## src/rtl/time_report_tx.sv

```systemverilog
// Time report UART transmitter: snapshots the displayed time and sends it
// to the PC as "Xhh:mm:ss.cc\r\n" over 8N1. Option: PERIODIC_REPORT_EN.
module time_report_tx #(
    parameter int CLK_FREQ  = 100_000_000,
    parameter int BAUD_RATE = 9600
) (
    input  logic       clk,
    input  logic       reset,
    input  logic       i_send,
    input  logic       i_mode,
    input  logic [6:0] i_hour,
    input  logic [6:0] i_min,
    input  logic [6:0] i_sec,
    input  logic [6:0] i_msec,
    output logic       o_tx,
    output logic       o_busy,
    output logic       o_done
);

    localparam int BAUD_DIV = CLK_FREQ / BAUD_RATE;
    localparam int CW = (BAUD_DIV > 2) ? $clog2(BAUD_DIV) : 1;
    localparam logic [CW-1:0] CNT_LAST = CW'(BAUD_DIV - 1);
    localparam logic [3:0] LAST_IDX = 4'd13;

    typedef enum logic [2:0] {
        S_IDLE,
        S_START,
        S_DATA,
        S_STOP,
        S_DONE
    } state_t;

    state_t        state_q, state_d;
    logic [CW-1:0] cnt_q, cnt_d;
    logic [2:0]    bit_q, bit_d;
    logic [3:0]    idx_q, idx_d;
    logic          tx_q, tx_d;

    logic          mode_q;
    logic [6:0]    hour_q, min_q, sec_q, msec_q;

    logic          start_req;
    logic          accept;
    logic          cnt_last;
    logic [2:0]    nxt_bit;
    logic [7:0]    cur_byte;
    logic [15:0]   hh, mm, ss, cc;

    // Two ASCII digits of a field; anything above 99 reads as "99".
    function automatic logic [15:0] enc2(input logic [6:0] v);
        logic [6:0] c;
        logic [3:0] t;
        logic [3:0] o;
        c = (v > 7'd99) ? 7'd99 : v;
        t = 4'(c / 7'd10);
        o = 4'(c % 7'd10);
        return {4'h3, t, 4'h3, o};
    endfunction

    assign hh = enc2(hour_q);
    assign mm = enc2(min_q);
    assign ss = enc2(sec_q);
    assign cc = enc2(msec_q);

    always_comb begin
        cur_byte = 8'h0A;
        case (idx_q)
            4'd0:    cur_byte = mode_q ? 8'h57 : 8'h53;
            4'd1:    cur_byte = hh[15:8];
            4'd2:    cur_byte = hh[7:0];
            4'd3:    cur_byte = 8'h3A;
            4'd4:    cur_byte = mm[15:8];
            4'd5:    cur_byte = mm[7:0];
            4'd6:    cur_byte = 8'h3A;
            4'd7:    cur_byte = ss[15:8];
            4'd8:    cur_byte = ss[7:0];
            4'd9:    cur_byte = 8'h2E;
            4'd10:   cur_byte = cc[15:8];
            4'd11:   cur_byte = cc[7:0];
            4'd12:   cur_byte = 8'h0D;
            default: cur_byte = 8'h0A;
        endcase
    end

`ifdef PERIODIC_REPORT_EN
    logic [6:0] sec_prev_q;
    logic       pend_q, pend_d;
    logic       trig;

    assign trig      = (i_sec != sec_prev_q);
    assign start_req = i_send | trig | pend_q;

    // A change seen while busy (DONE included) is remembered once.
    always_comb begin
        pend_d = pend_q;
        if (accept)
            pend_d = 1'b0;
        else if (trig && state_q != S_IDLE)
            pend_d = 1'b1;
    end

    always_ff @(posedge clk or posedge reset) begin
        if (reset) begin
            sec_prev_q <= 7'd0;
            pend_q     <= 1'b0;
        end else begin
            sec_prev_q <= i_sec;
            pend_q     <= pend_d;
        end
    end
`else
    assign start_req = i_send;
`endif

    assign accept   = (state_q == S_IDLE) && start_req;
    assign cnt_last = (cnt_q == CNT_LAST);
    assign nxt_bit  = bit_q + 3'd1;

    always_comb begin
        state_d = state_q;
        cnt_d   = cnt_q + CW'(1);
        bit_d   = bit_q;
        idx_d   = idx_q;
        tx_d    = tx_q;
        unique case (state_q)
            S_IDLE: begin
                cnt_d = '0;
                tx_d  = 1'b1;
                if (accept) begin
                    state_d = S_START;
                    idx_d   = 4'd0;
                    tx_d    = 1'b0;
                end
            end
            S_START: begin
                if (cnt_last) begin
                    cnt_d   = '0;
                    bit_d   = 3'd0;
                    tx_d    = cur_byte[0];
                    state_d = S_DATA;
                end
            end
            S_DATA: begin
                if (cnt_last) begin
                    cnt_d = '0;
                    if (bit_q == 3'd7) begin
                        state_d = S_STOP;
                        tx_d    = 1'b1;
                    end else begin
                        bit_d = nxt_bit;
                        tx_d  = cur_byte[nxt_bit];
                    end
                end
            end
            S_STOP: begin
                if (cnt_last) begin
                    cnt_d = '0;
                    if (idx_q < LAST_IDX) begin
                        idx_d   = idx_q + 4'd1;
                        state_d = S_START;
                        tx_d    = 1'b0;
                    end else begin
                        state_d = S_DONE;
                    end
                end
            end
            S_DONE: begin
                cnt_d   = '0;
                tx_d    = 1'b1;
                state_d = S_IDLE;
            end
            default: begin
                cnt_d   = '0;
                tx_d    = 1'b1;
                state_d = S_IDLE;
            end
        endcase
    end

    always_ff @(posedge clk or posedge reset) begin
        if (reset) begin
            state_q <= S_IDLE;
            cnt_q   <= '0;
            bit_q   <= 3'd0;
            idx_q   <= 4'd0;
            tx_q    <= 1'b1;
        end else begin
            state_q <= state_d;
            cnt_q   <= cnt_d;
            bit_q   <= bit_d;
            idx_q   <= idx_d;
            tx_q    <= tx_d;
        end
    end

    always_ff @(posedge clk or posedge reset) begin
        if (reset) begin
            mode_q <= 1'b0;
            hour_q <= 7'd0;
            min_q  <= 7'd0;
            sec_q  <= 7'd0;
            msec_q <= 7'd0;
        end else if (accept) begin
            mode_q <= i_mode;
            hour_q <= i_hour;
            min_q  <= i_min;
            sec_q  <= i_sec;
            msec_q <= i_msec;
        end
    end

    assign o_tx   = tx_q;
    assign o_busy = (state_q != S_IDLE);
    assign o_done = (state_q == S_DONE);

endmodule

```

## config.mk

```make
export PLATFORM = ihp-sg13g2
export DESIGN_NAME = time_report_tx
export DESIGN_NICKNAME = d
export VERILOG_FILES = /design/src/rtl/time_report_tx.sv
export SDC_FILE = /design/constraint.sdc
export NUM_CORES = 1
export LEC_CHECK = 0
export BUFFER_PORTS_ARGS = -buffer_cell sg13g2_buf_4
export CAP_MARGIN = 20
export CORE_ASPECT_RATIO = 1.2
export CORE_MARGIN = 35
export CORE_UTILIZATION = 56
export CTS_BUF_LIST = sg13g2_buf_16
export DETAILED_ROUTE_END_ITERATION = 6
export PLACE_DENSITY = 0.78
export SLEW_MARGIN = 20
export SYNTH_ARGS = -nofsm -noshare
export SYNTH_HDL_FRONTEND = slang
export SYNTH_SLANG_ARGS = --single-unit
```

## constraint.sdc

```tcl
create_clock -name clk -period 1.8 [get_ports clk]
set_clock_uncertainty 0.1 [all_clocks]
set_input_delay 0 -clock clk [delete_from_list [all_inputs] [get_ports clk]]
set_output_delay 0 -clock clk [all_outputs]
set_load 0.01 [all_outputs]
```

# Yosys cells after proc, flatten, opt, wreduce, memory -nomap -nowiden
# Cells that the tools add are included.
dict set report totals {
  reg_bits 54
  inputBits 32
  output_inout_bits 3
  word_cells 96
}
dict set report classes {
  addsub 3
  n_div 8
  n_lt_le_gt_ge 6
  n_eq_ne 25
  n_mux 32
  n_reduce_logical 12
}
# op n
set op_table {}
lappend op_table {{7-bit case mux with 12 select lines} 1}
lappend op_table {{3-bit two-way mux} 10}
lappend op_table {{7-bit by 4-bit divider with 7-bit output (second input constant)} 4}
lappend op_table {{7-bit greater-than comparator (second input constant)} 4}
lappend op_table {{7-bit by 4-bit modulo with 7-bit output (second input constant)} 4}
lappend op_table {{14-bit two-way mux} 2}
lappend op_table {{7-bit two-way mux} 4}
lappend op_table {{4-bit equality test (second input constant)} 5}
lappend op_table {{4-bit by 3-bit equality test with 1-bit output (second input constant)} 4}
lappend op_table {{14-bit by 1-bit adder with 14-bit output (second input constant)} 1}
lappend op_table {{14-bit equality test (second input constant)} 1}
lappend op_table {{2-bit inequality test (second input constant)} 7}
lappend op_table {{4-bit two-way mux} 3}
lappend op_table {{3-bit case mux with 4 select lines} 1}
lappend op_table {{4-bit AND reduction} 3}
lappend op_table {{4-bit by 2-bit equality test with 1-bit output (second input constant)} 2}
lappend op_table {{4-bit case mux with 2 select lines} 1}
lappend op_table {{1-bit two-way mux} 7}
lappend op_table {{3-bit by 2-bit equality test with 1-bit output (second input constant)} 2}
lappend op_table {{3-bit equality test (second input constant)} 2}
lappend op_table {{3-bit case mux with 2 select lines} 1}
lappend op_table {{5-bit AND reduction} 1}
lappend op_table {{4-bit by 1-bit adder with 4-bit output (second input constant)} 1}
lappend op_table {{4-bit by 1-bit equality test with 1-bit output (second input constant)} 1}
lappend op_table {{13 further kinds} 14}

# Logic depth before layout (Yosys ltp)
# Gate-level depths: netlist of the first run.
dict set report depth {
  word_depth 9
  mapped_depth 14
  ltp_nobuf 10
}

# Least setup slack after synthesis of the first run
# OpenSTA, ideal clock, no wires.
dict set report synth_path {
  kind {reg2reg}
  startpoint {register idx_q[1]}
  endpoint {register tx_q, in the netlist o_tx}
  setup_ns 0.117
  arrival_time_ns 1.630
  t_required_ns 1.583
  path_slack_ns -0.047
  stages_incl_launch_ff 14
  path_buffers 3
  period_less_slack_ns 1.847
  cell_sequence {dfrbpq_1 buf_16 or2_1 buf_8 nor2_2 a221oi_1 and2_1 buf_8 a221oi_1 or3_1 a221oi_1 o21ai_1 nor4_2 a21o_1}
}
dict set report synth_between {
  elab_chain_cells 8
  word_cells_on_any_way 24
  cone_classes {order compare (1); eq/ne (13); mux (7); reduce/logical (3)}
}
# item line
set synth_lines {}
lappend synth_lines {{from (decl)} 36} ;# logic [3:0] idx_q, idx_d;
lappend synth_lines {{from (signal assigned)} 191} ;# idx_q <= idx_d;
lappend synth_lines {{4-bit by 3-bit equality test with 1-bit output / 4-bit by 2-bit equality test with 1-bit output (equally long branches)} 67} ;# case (idx_q)
lappend synth_lines {{2-bit OR reduction (no line)} --}
lappend synth_lines {{7-bit case mux with 12 select lines} 67}
lappend synth_lines {{1-bit binary-select mux with 3-bit select} 151} ;# tx_d = cur_byte[nxt_bit];
lappend synth_lines {{1-bit two-way mux (not written as such)} 151}
lappend synth_lines {{1-bit two-way mux} 146} ;# if (bit_q == 3'd7) begin
lappend synth_lines {{1-bit two-way mux} 144} ;# if (cnt_last) begin
lappend synth_lines {{1-bit case mux with 4 select lines} 125} ;# unique case (state_q)
lappend synth_lines {{to (signal assigned)} 192} ;# tx_q <= tx_d;
lappend synth_lines {{to (decl)} 37} ;# logic tx_q, tx_d;
# Parallel ways exist; a longest one is shown, timed or not. The select of a mux whose other input is x is not followed.
# A chain may end at the register's enable or synchronous reset.

# Final worst setup path of the first run
# Ends and elaborated chain as after synthesis.

==> reports/summary.txt, run 1 <==
Quantity of I/O buffers inserted on ports: 34
Slack of the critical path: -221 ps
Clk root buf: buf_16
Fillers: 539
Reg2reg start: idx_q[1]
First-pass GRT wire length: 31.2 mm
RSZ-0062 raised after global routing: true
Most frequent CP cell: buf_1
Yosys warns: 1
Clock share of power: 18.4%
Largest family of logic cells by synthesized area: simple AND/OR/NAND/NOR gates
CP startpoint kind: flop
Register area share after synthesis: 34.7%
Violated checks: negative setup slack
CP max stage delay: 210 ps
Critical path cell sequence: buf_1 > nor2b_2 > buf_8 > buf_1 > and2_1 > nand2b_1 > and4_1 > nor4_1 > or3_1 > a221oi_1 > o21ai_1 > buf_1 > o21ai_1 > a21o_1
Chip Width: 177 um
DIE AREA: 0.0349 mm^2
Combinational power share: 43.5%
Initial Util: 57.7%
TritonRoute pass-1 iters: 5
R2r worst-path depth: 14
PwrDens: 590 mW/mm^2
Antenna viol nets, final: 0
Worst R2R End: o_tx
Vias in the first global route: 4735
Crit path time final: 2020 ps
Max Slew Vio Count: 0
Worst Hold Class: in -> async
Syn nets: 557
I/O Pins: 35
Final setup vio count: 1
Sink Count: 54
Worst slew margin: 88.6%
Area share of the largest cell type after synthesis: 34.7%
Final Core Density: 77.2%
Pin count of the biggest net entering global routing: 9
Endpoints failing hold: 0
Reg clk slew, reported paths: 20 ps
Antenna diode count: 0
Row cnt: 33
Synth area leader: dfrbpq_1
Seq pwr share: 38.1%
Worst Tran Pin Value: 285 ps
Initial DRC count: 485
GRT Total Usage: 7.53%
Num CTS Buffers: 9
Critical path class: reg -> reg
Area Overhead vs Synth: 33.9%
Fin crit share: 112%
Critical path endpoint category: flop
Initial antenna violation count: 0
Drt wl/cell: 26.2 um
Worst path slowest cell: dfrbpq_2
Vias per cell: 6.59
Vias: 5022
Simple-gate share of the synthesized area: 30.4%
MaxCap Viol Count: 0
Clock Latency Late Sink: 160 ps
TritonCTS clock tree: done
Share of cells above drive strength 1: 15.9%
Leak: 277 nW
Core Box Area: 0.0132 mm^2
Post-synthesis compound-gate area fraction: 16.3%
N_taps: 0
Nets: 789
Avg Cell Area, Syn: 14.5 um^2
Max-fanout violation count: 0
Cell Area, Synth: 0.00763 mm^2
Reg2Reg Setup Slack: -220 ps
Pint: 0.00410 W
Outcome: finished with violations
Switching Fraction: 31.9%
Routed wire length: 19.9 mm
Mux cell area share after synthesis: 7.37%
Max Clk Rate: 0.495 GHz
Chip height: 198 um
Crit-path max FO: 6
RePlAce Congestion: 0.519
Area contributors post-synth: dfrbpq_1 (35%), mux2_1 (7.4%), nand2_1 (4.7%)
DRC viols: 0
CP Data Required Time: 1750 ps
Worst vdd ir: 6070 uV
CP arrival: 1970 ps
Switching power: 0.00192 W
Cells after Synth: 525
GRT overflow: 0
H-tree levels: 3
Detail Placement HPWL: 14.9 mm
Xor/xnor share of the synthesized area: 2.66%
Clock Path Buffers: 2
Power, Total: 0.00603 W
FF+latch count, synth: 54
Yosys cell types: 37
-- worst max-delay path: cells and delay by family (launching register included) --
kind | cells | cell delay, ps
simple gates | 6 | 750
buf+inv | 4 | 390
compound gates | 4 | 440
flops | 1 | 210
-- per-layer routing --
layer   wire length, um  up-vias  share of wire (%)  GRT usage [%]
Metal5               30        -               0.15              0
Metal3             7290      336                 37           9.54
Metal2            10400     2275                 52           21.0
Metal1                -     2407                  -              -
Metal4             2250        4                 11          0.966
-- cell type report --
type / instances / area, um^2 / share of cell area (%)
multi-input combinational: 406 / 4380 / 42.9
sequential: 54 / 2650 / 26.0
timing repair buffer: 265 / 2620 / 25.6
clock buffer: 9 / 408 / 4.00
inverter: 21 / 118 / 1.15
clock inverter: 7 / 38.1 / 0.373
-- metrics by stage --
| stage | hold WS [ps] | cells | area, um^2 | TNS (ps) | setup WS, ps |
|---|---|---|---|---|---|
| final | 61.9 | 762 | 10200 | -221 | -221 |
| after global routing | 78.2 | 762 | 10200 | -307 | -307 |
| after CTS | 36.1 | 759 | 10100 | -118 | -118 |
| after detailed placement | 95.9 | 699 | 9010 | -200 | -200 |
| after global placement | 95.1 | 699 | 9010 | -185 | -185 |
| after floorplan | 31.3 | 525 | 7630 | 0 | 0.818 |
-- registers in the layout, indices dropped and copies added (netlist names) --
signal,flops
o_tx,1
msec_q,7
state_q,3
hour_q,7
mode_q,1
idx_q,4
cnt_q,14
sec_q,7
bit_q,3
min_q,7
-- repair_timing --
item / 4_1_cts / 5_1_grt
endpoints found under the hold margin: 29 / 0
pin swaps: 39 / 10
resized for setup: 22 / 10
setup endpoints to repair: 1 / 6
hold buffers: 29 / 0
setup buffers: 16 / 4
-- cell families after synthesis --
group,after synthesis
mux,31
flops,54
compound gates,114
buf+inv,65
simple gates,247
xor+xnor,14
-- cell usage after synthesis --
cell      instances
dfrbpq_1         54
nand2_1          49
nor2_1           36
o21ai_1          36
mux2_1           31
a21oi_1          25
buf_1            25
nand3_1          24
a221oi_1         23
nand4_1          22
and2_1           21
inv_1            19
nor3_1           16
a22oi_1          15
nand2b_1         15
a21o_1           14
and4_1           10
nor4_1            8
xnor2_1           8
nor2b_1           7
buf_2             6
buf_8             6
nand3b_1          6
or2_1             6
xor2_1            6
and3_1            5
buf_4             5
nor2_2            5
or3_1             5
nand2_2           4
nor2b_2           3
buf_16            2
inv_2             2
nor4_2            2
or4_1             2
a21oi_2           1
or2_2             1
-- cells in the final DEF (no fill, tap or decap), drive strengths merged, types with 24 or more instances in the layout --
cell type    instances
buf                245
dfrbpq              54
nand2               53
nor2                41
o21ai               36
mux2                31
dlygate4sd3         29
inv                 28
a21oi               26
nand3               24
-- how the worst max path moves through the flow --
stage	from	to	depth (start not counted)
6_report	idx_q[1]	o_tx	14
5_1_grt	idx_q[1]	o_tx	14
4_1_cts	idx_q[0]	o_tx	13
3_5_place_dp	idx_q[3]	o_tx	13
3_3_place_gp	idx_q[3]	o_tx	13
2_1_floorplan	idx_q[1]	o_tx	14
-- power groups by stage --
stage	registers, W	logic (W)	clock network (W)
final	0.00229	0.00262	0.00111
after global routing	0.00232	0.00280	0.00116
after CTS	0.00229	0.00252	0.00112
after detailed placement	0.00230	0.00239	0
after global placement	0.00228	0.00230	0
after floorplan	0.00229	0.00152	0
Power figures use the tool's default switching activity.
==> run 2, diff against run 1 <==
==> constraint.sdc (replaced) <==
create_clock -name clk -period 1.75 [get_ports clk]
set_clock_uncertainty 0.1 [all_clocks]
set_input_delay 0 -clock clk [delete_from_list [all_inputs] [get_ports clk]]
set_output_delay 0 -clock clk [all_outputs]
set_load 0.01 [all_outputs]
==> reports/summary.txt, run 2 (synthesis results as in run 1) <==
Clock Latency Late Sink: 160 ps (about the same)
CP max stage delay: 240 ps (+30 ps)
Detail Placement HPWL: 15.0 mm (+0.41%)
Vias in the first global route: 4791 (+1.2%)
Max reg flops: 14 (unchanged)
Final setup vio count: 1 (unchanged)
CP delay by family, top: compound AO/OA/AOI/OAI gates
Buffers plus inverters on the worst setup path: 5 (+1)
Critical path endpoint category: flop
Max layer used: Metal5
Critical path cell sequence: buf_2 > nor2b_2 > buf_8 > buf_1 > buf_1 > a221oi_1 > nor2_2 > a221oi_1 > buf_2 > or3_1 > a221oi_1 > a221oi_1 > o21ai_1 > a21o_1
Reg clk slew, reported paths: 20 ps (about the same)
Endpoints failing hold: 0 (unchanged)
N_taps: 0 (unchanged)
Reg2reg start: idx_q[1]
Chip Width: 177 um (unchanged)
GRT Total Usage: 7.79% (+0.26 points)
Max-fanout violation count: 0 (unchanged)
PwrDens: 603 mW/mm^2 (+2.3%)
Max Clk Rate: 0.495 GHz (about the same)
WL Metal3: 7.79 mm (+6.9%)
TritonRoute pass-1 iters: 5 (unchanged)
Worst path slowest cell: a221oi_1
Most frequent CP cell: a221oi_1
Vias: 5131 (+2.2%)
Critical Path Start: idx_q[1]
Share of cells above drive strength 1: 16.4% (+0.55 points)
Initial DRC count: 431 (-11%)
Worst vdd ir: 5850 uV (-3.6%)
Quantity of I/O buffers inserted on ports: 34 (unchanged)
Post-layout instance area: 0.0103 mm^2 (+0.60%)
DRC viols: 0 (unchanged)
Crit path time final: 2020 ps (-0.640 ps)
Antenna diode count: 0 (unchanged)
Post-DP Area: 0.00905 mm^2 (+0.36%)
Row cnt: 33 (unchanged)
Drt wl/cell: 27.4 um (+4.7%)
Most frequent cells in the layout: buf_1 (159), dfrbpq_1 (50), nand2_1 (48)
GRT overflow: 0 (unchanged)
Crit-path max FO: 8 (+2)
CP Data Required Time: 1700 ps (-50 ps)
Max Slew Vio Count: 0 (unchanged)
Combinational power share: 43.5% (about the same)
Worst Tran Pin Value: 403 ps (+118 ps)
CP arrival: 1970 ps (about the same)
Seq pwr share: 38.1% (about the same)
Clk root buf: buf_16
Pin count of the biggest net entering global routing: 9 (unchanged)
Initial antenna violation count: 0 (unchanged)
Most common cell after layout, fill and taps aside: buf_1
Clock share of power: 18.4% (about the same)
Sequential cell area: 0.00265 mm^2 (unchanged)
Leak: 282 nW (+1.9%)
Slack of the critical path: -270 ps (-49.4 ps)
First-pass GRT wire length: 32.0 mm (+2.5%)
Vias per cell: 6.74 (+2.3%)
RePlAce Congestion: 0.548 (+5.6%)
RSZ-0062 raised after global routing: true
Area of the multi-input gates: 0.00440 mm^2 (+0.46%)
Power, Total: 0.00620 W (+2.9%)
Worst Hold Class: in -> reg
Switching power: 0.00197 W (+2.2%)
Routed wire length on Metal4: 2.39 mm (+6.3%)
Fin crit share: 115% (+3.2 points)
Worst slew margin: 83.9% (-4.7 points)
Sink Count: 54 (unchanged)
HP Start: i_send
Critical path class: reg -> reg
Core Box Area: 0.0132 mm^2 (unchanged)
Area Overhead vs Synth: 34.7%
Worst hold slack: 55.4 ps (-6.41 ps)
MaxCap Viol Count: 0 (unchanged)
Violated checks: negative setup slack
DIE AREA: 0.0349 mm^2 (unchanged)
I/O Pins: 35 (unchanged)
H-tree levels: 3 (unchanged)
Clock Path Buffers: 2 (unchanged)
Outcome: finished with violations
Initial Util: 57.7% (unchanged)
Biggest register: cnt_q
Switching Fraction: 31.7% (-0.21 points)
Antenna viol nets, final: 0 (unchanged)
Num CTS Buffers: 9 (unchanged)
Nets: 788 (-0.13%)
CP startpoint kind: flop
TritonCTS clock tree: done
Fillers: 501 (-7.1%)
Pint: 0.00424 W (+3.2%)
Chip height: 198 um (unchanged)
Routed wire length: 20.9 mm (+4.6%)
WL Metal2: 10.6 mm (+2.5%)
-- run 2: stage by stage --
stage	std cells	setup slack [ps]	util (%)	TNS [ps]
2_1_floorplan	525	-43.4	-	-43.4
3_3_place_gp	697	-232	68.4	-232
3_5_place_dp	697	-307	68.4	-307
4_1_cts	753	-208	76.7	-208
5_1_grt	761	-361	77.7	-380
6_report	761	-270	77.7	-270
-- run 2: final cells by class --
class | instances | area share (%)
multi-input combinational | 406 | 42.8
clock inverter | 7 | 0.371
sequential | 54 | 25.8
timing repair buffer | 264 | 25.9
inverter | 21 | 1.15
clock buffer | 9 | 3.97
-- run 2: power groups by stage --
stage / clock network (W) / logic, W / registers [W]
global placement: 0 / 0.00239 / 0.00235
global route: 0.00119 / 0.00291 / 0.00239
CTS: 0.00114 / 0.00255 / 0.00236
detailed placement: 0 / 0.00247 / 0.00237
floorplan: 0 / 0.00157 / 0.00235
finish: 0.00114 / 0.00270 / 0.00236
-- run 2: final timing paths --
path,slack (ps),cells after the start,to
worst min register to register,210,1,state_q[1]
max in group asynchronous,920,4,msec_q[1]
worst max-delay path,-270,14,o_tx
worst min-delay path,60,5,state_q[2]
worst max register to register,-270,14,o_tx
min in group asynchronous,120,2,state_q[1]
-- run 2: what timing repair did --
item,in CTS,in global routing
hold endpoints to repair,29,0
endpoints found under the setup margin,1,7
gates resized for setup,21,14
pin swaps,19,19
hold buffers,29,0
setup buffers,11,8
-- run 2: metal layers --
metal / global-route usage, % / vias up
Metal4: 1.03 / 12
Metal1: - / 2398
Metal2: 21.0 / 2346
Metal3: 10.4 / 375
Metal5: 0 / -
-- run 2: worst min-delay path, cell delays in order --
cell	delay (ps)
buf_4	60
inv_1	40
a22oi_1	70
nand2_1	70
nor3_1	50
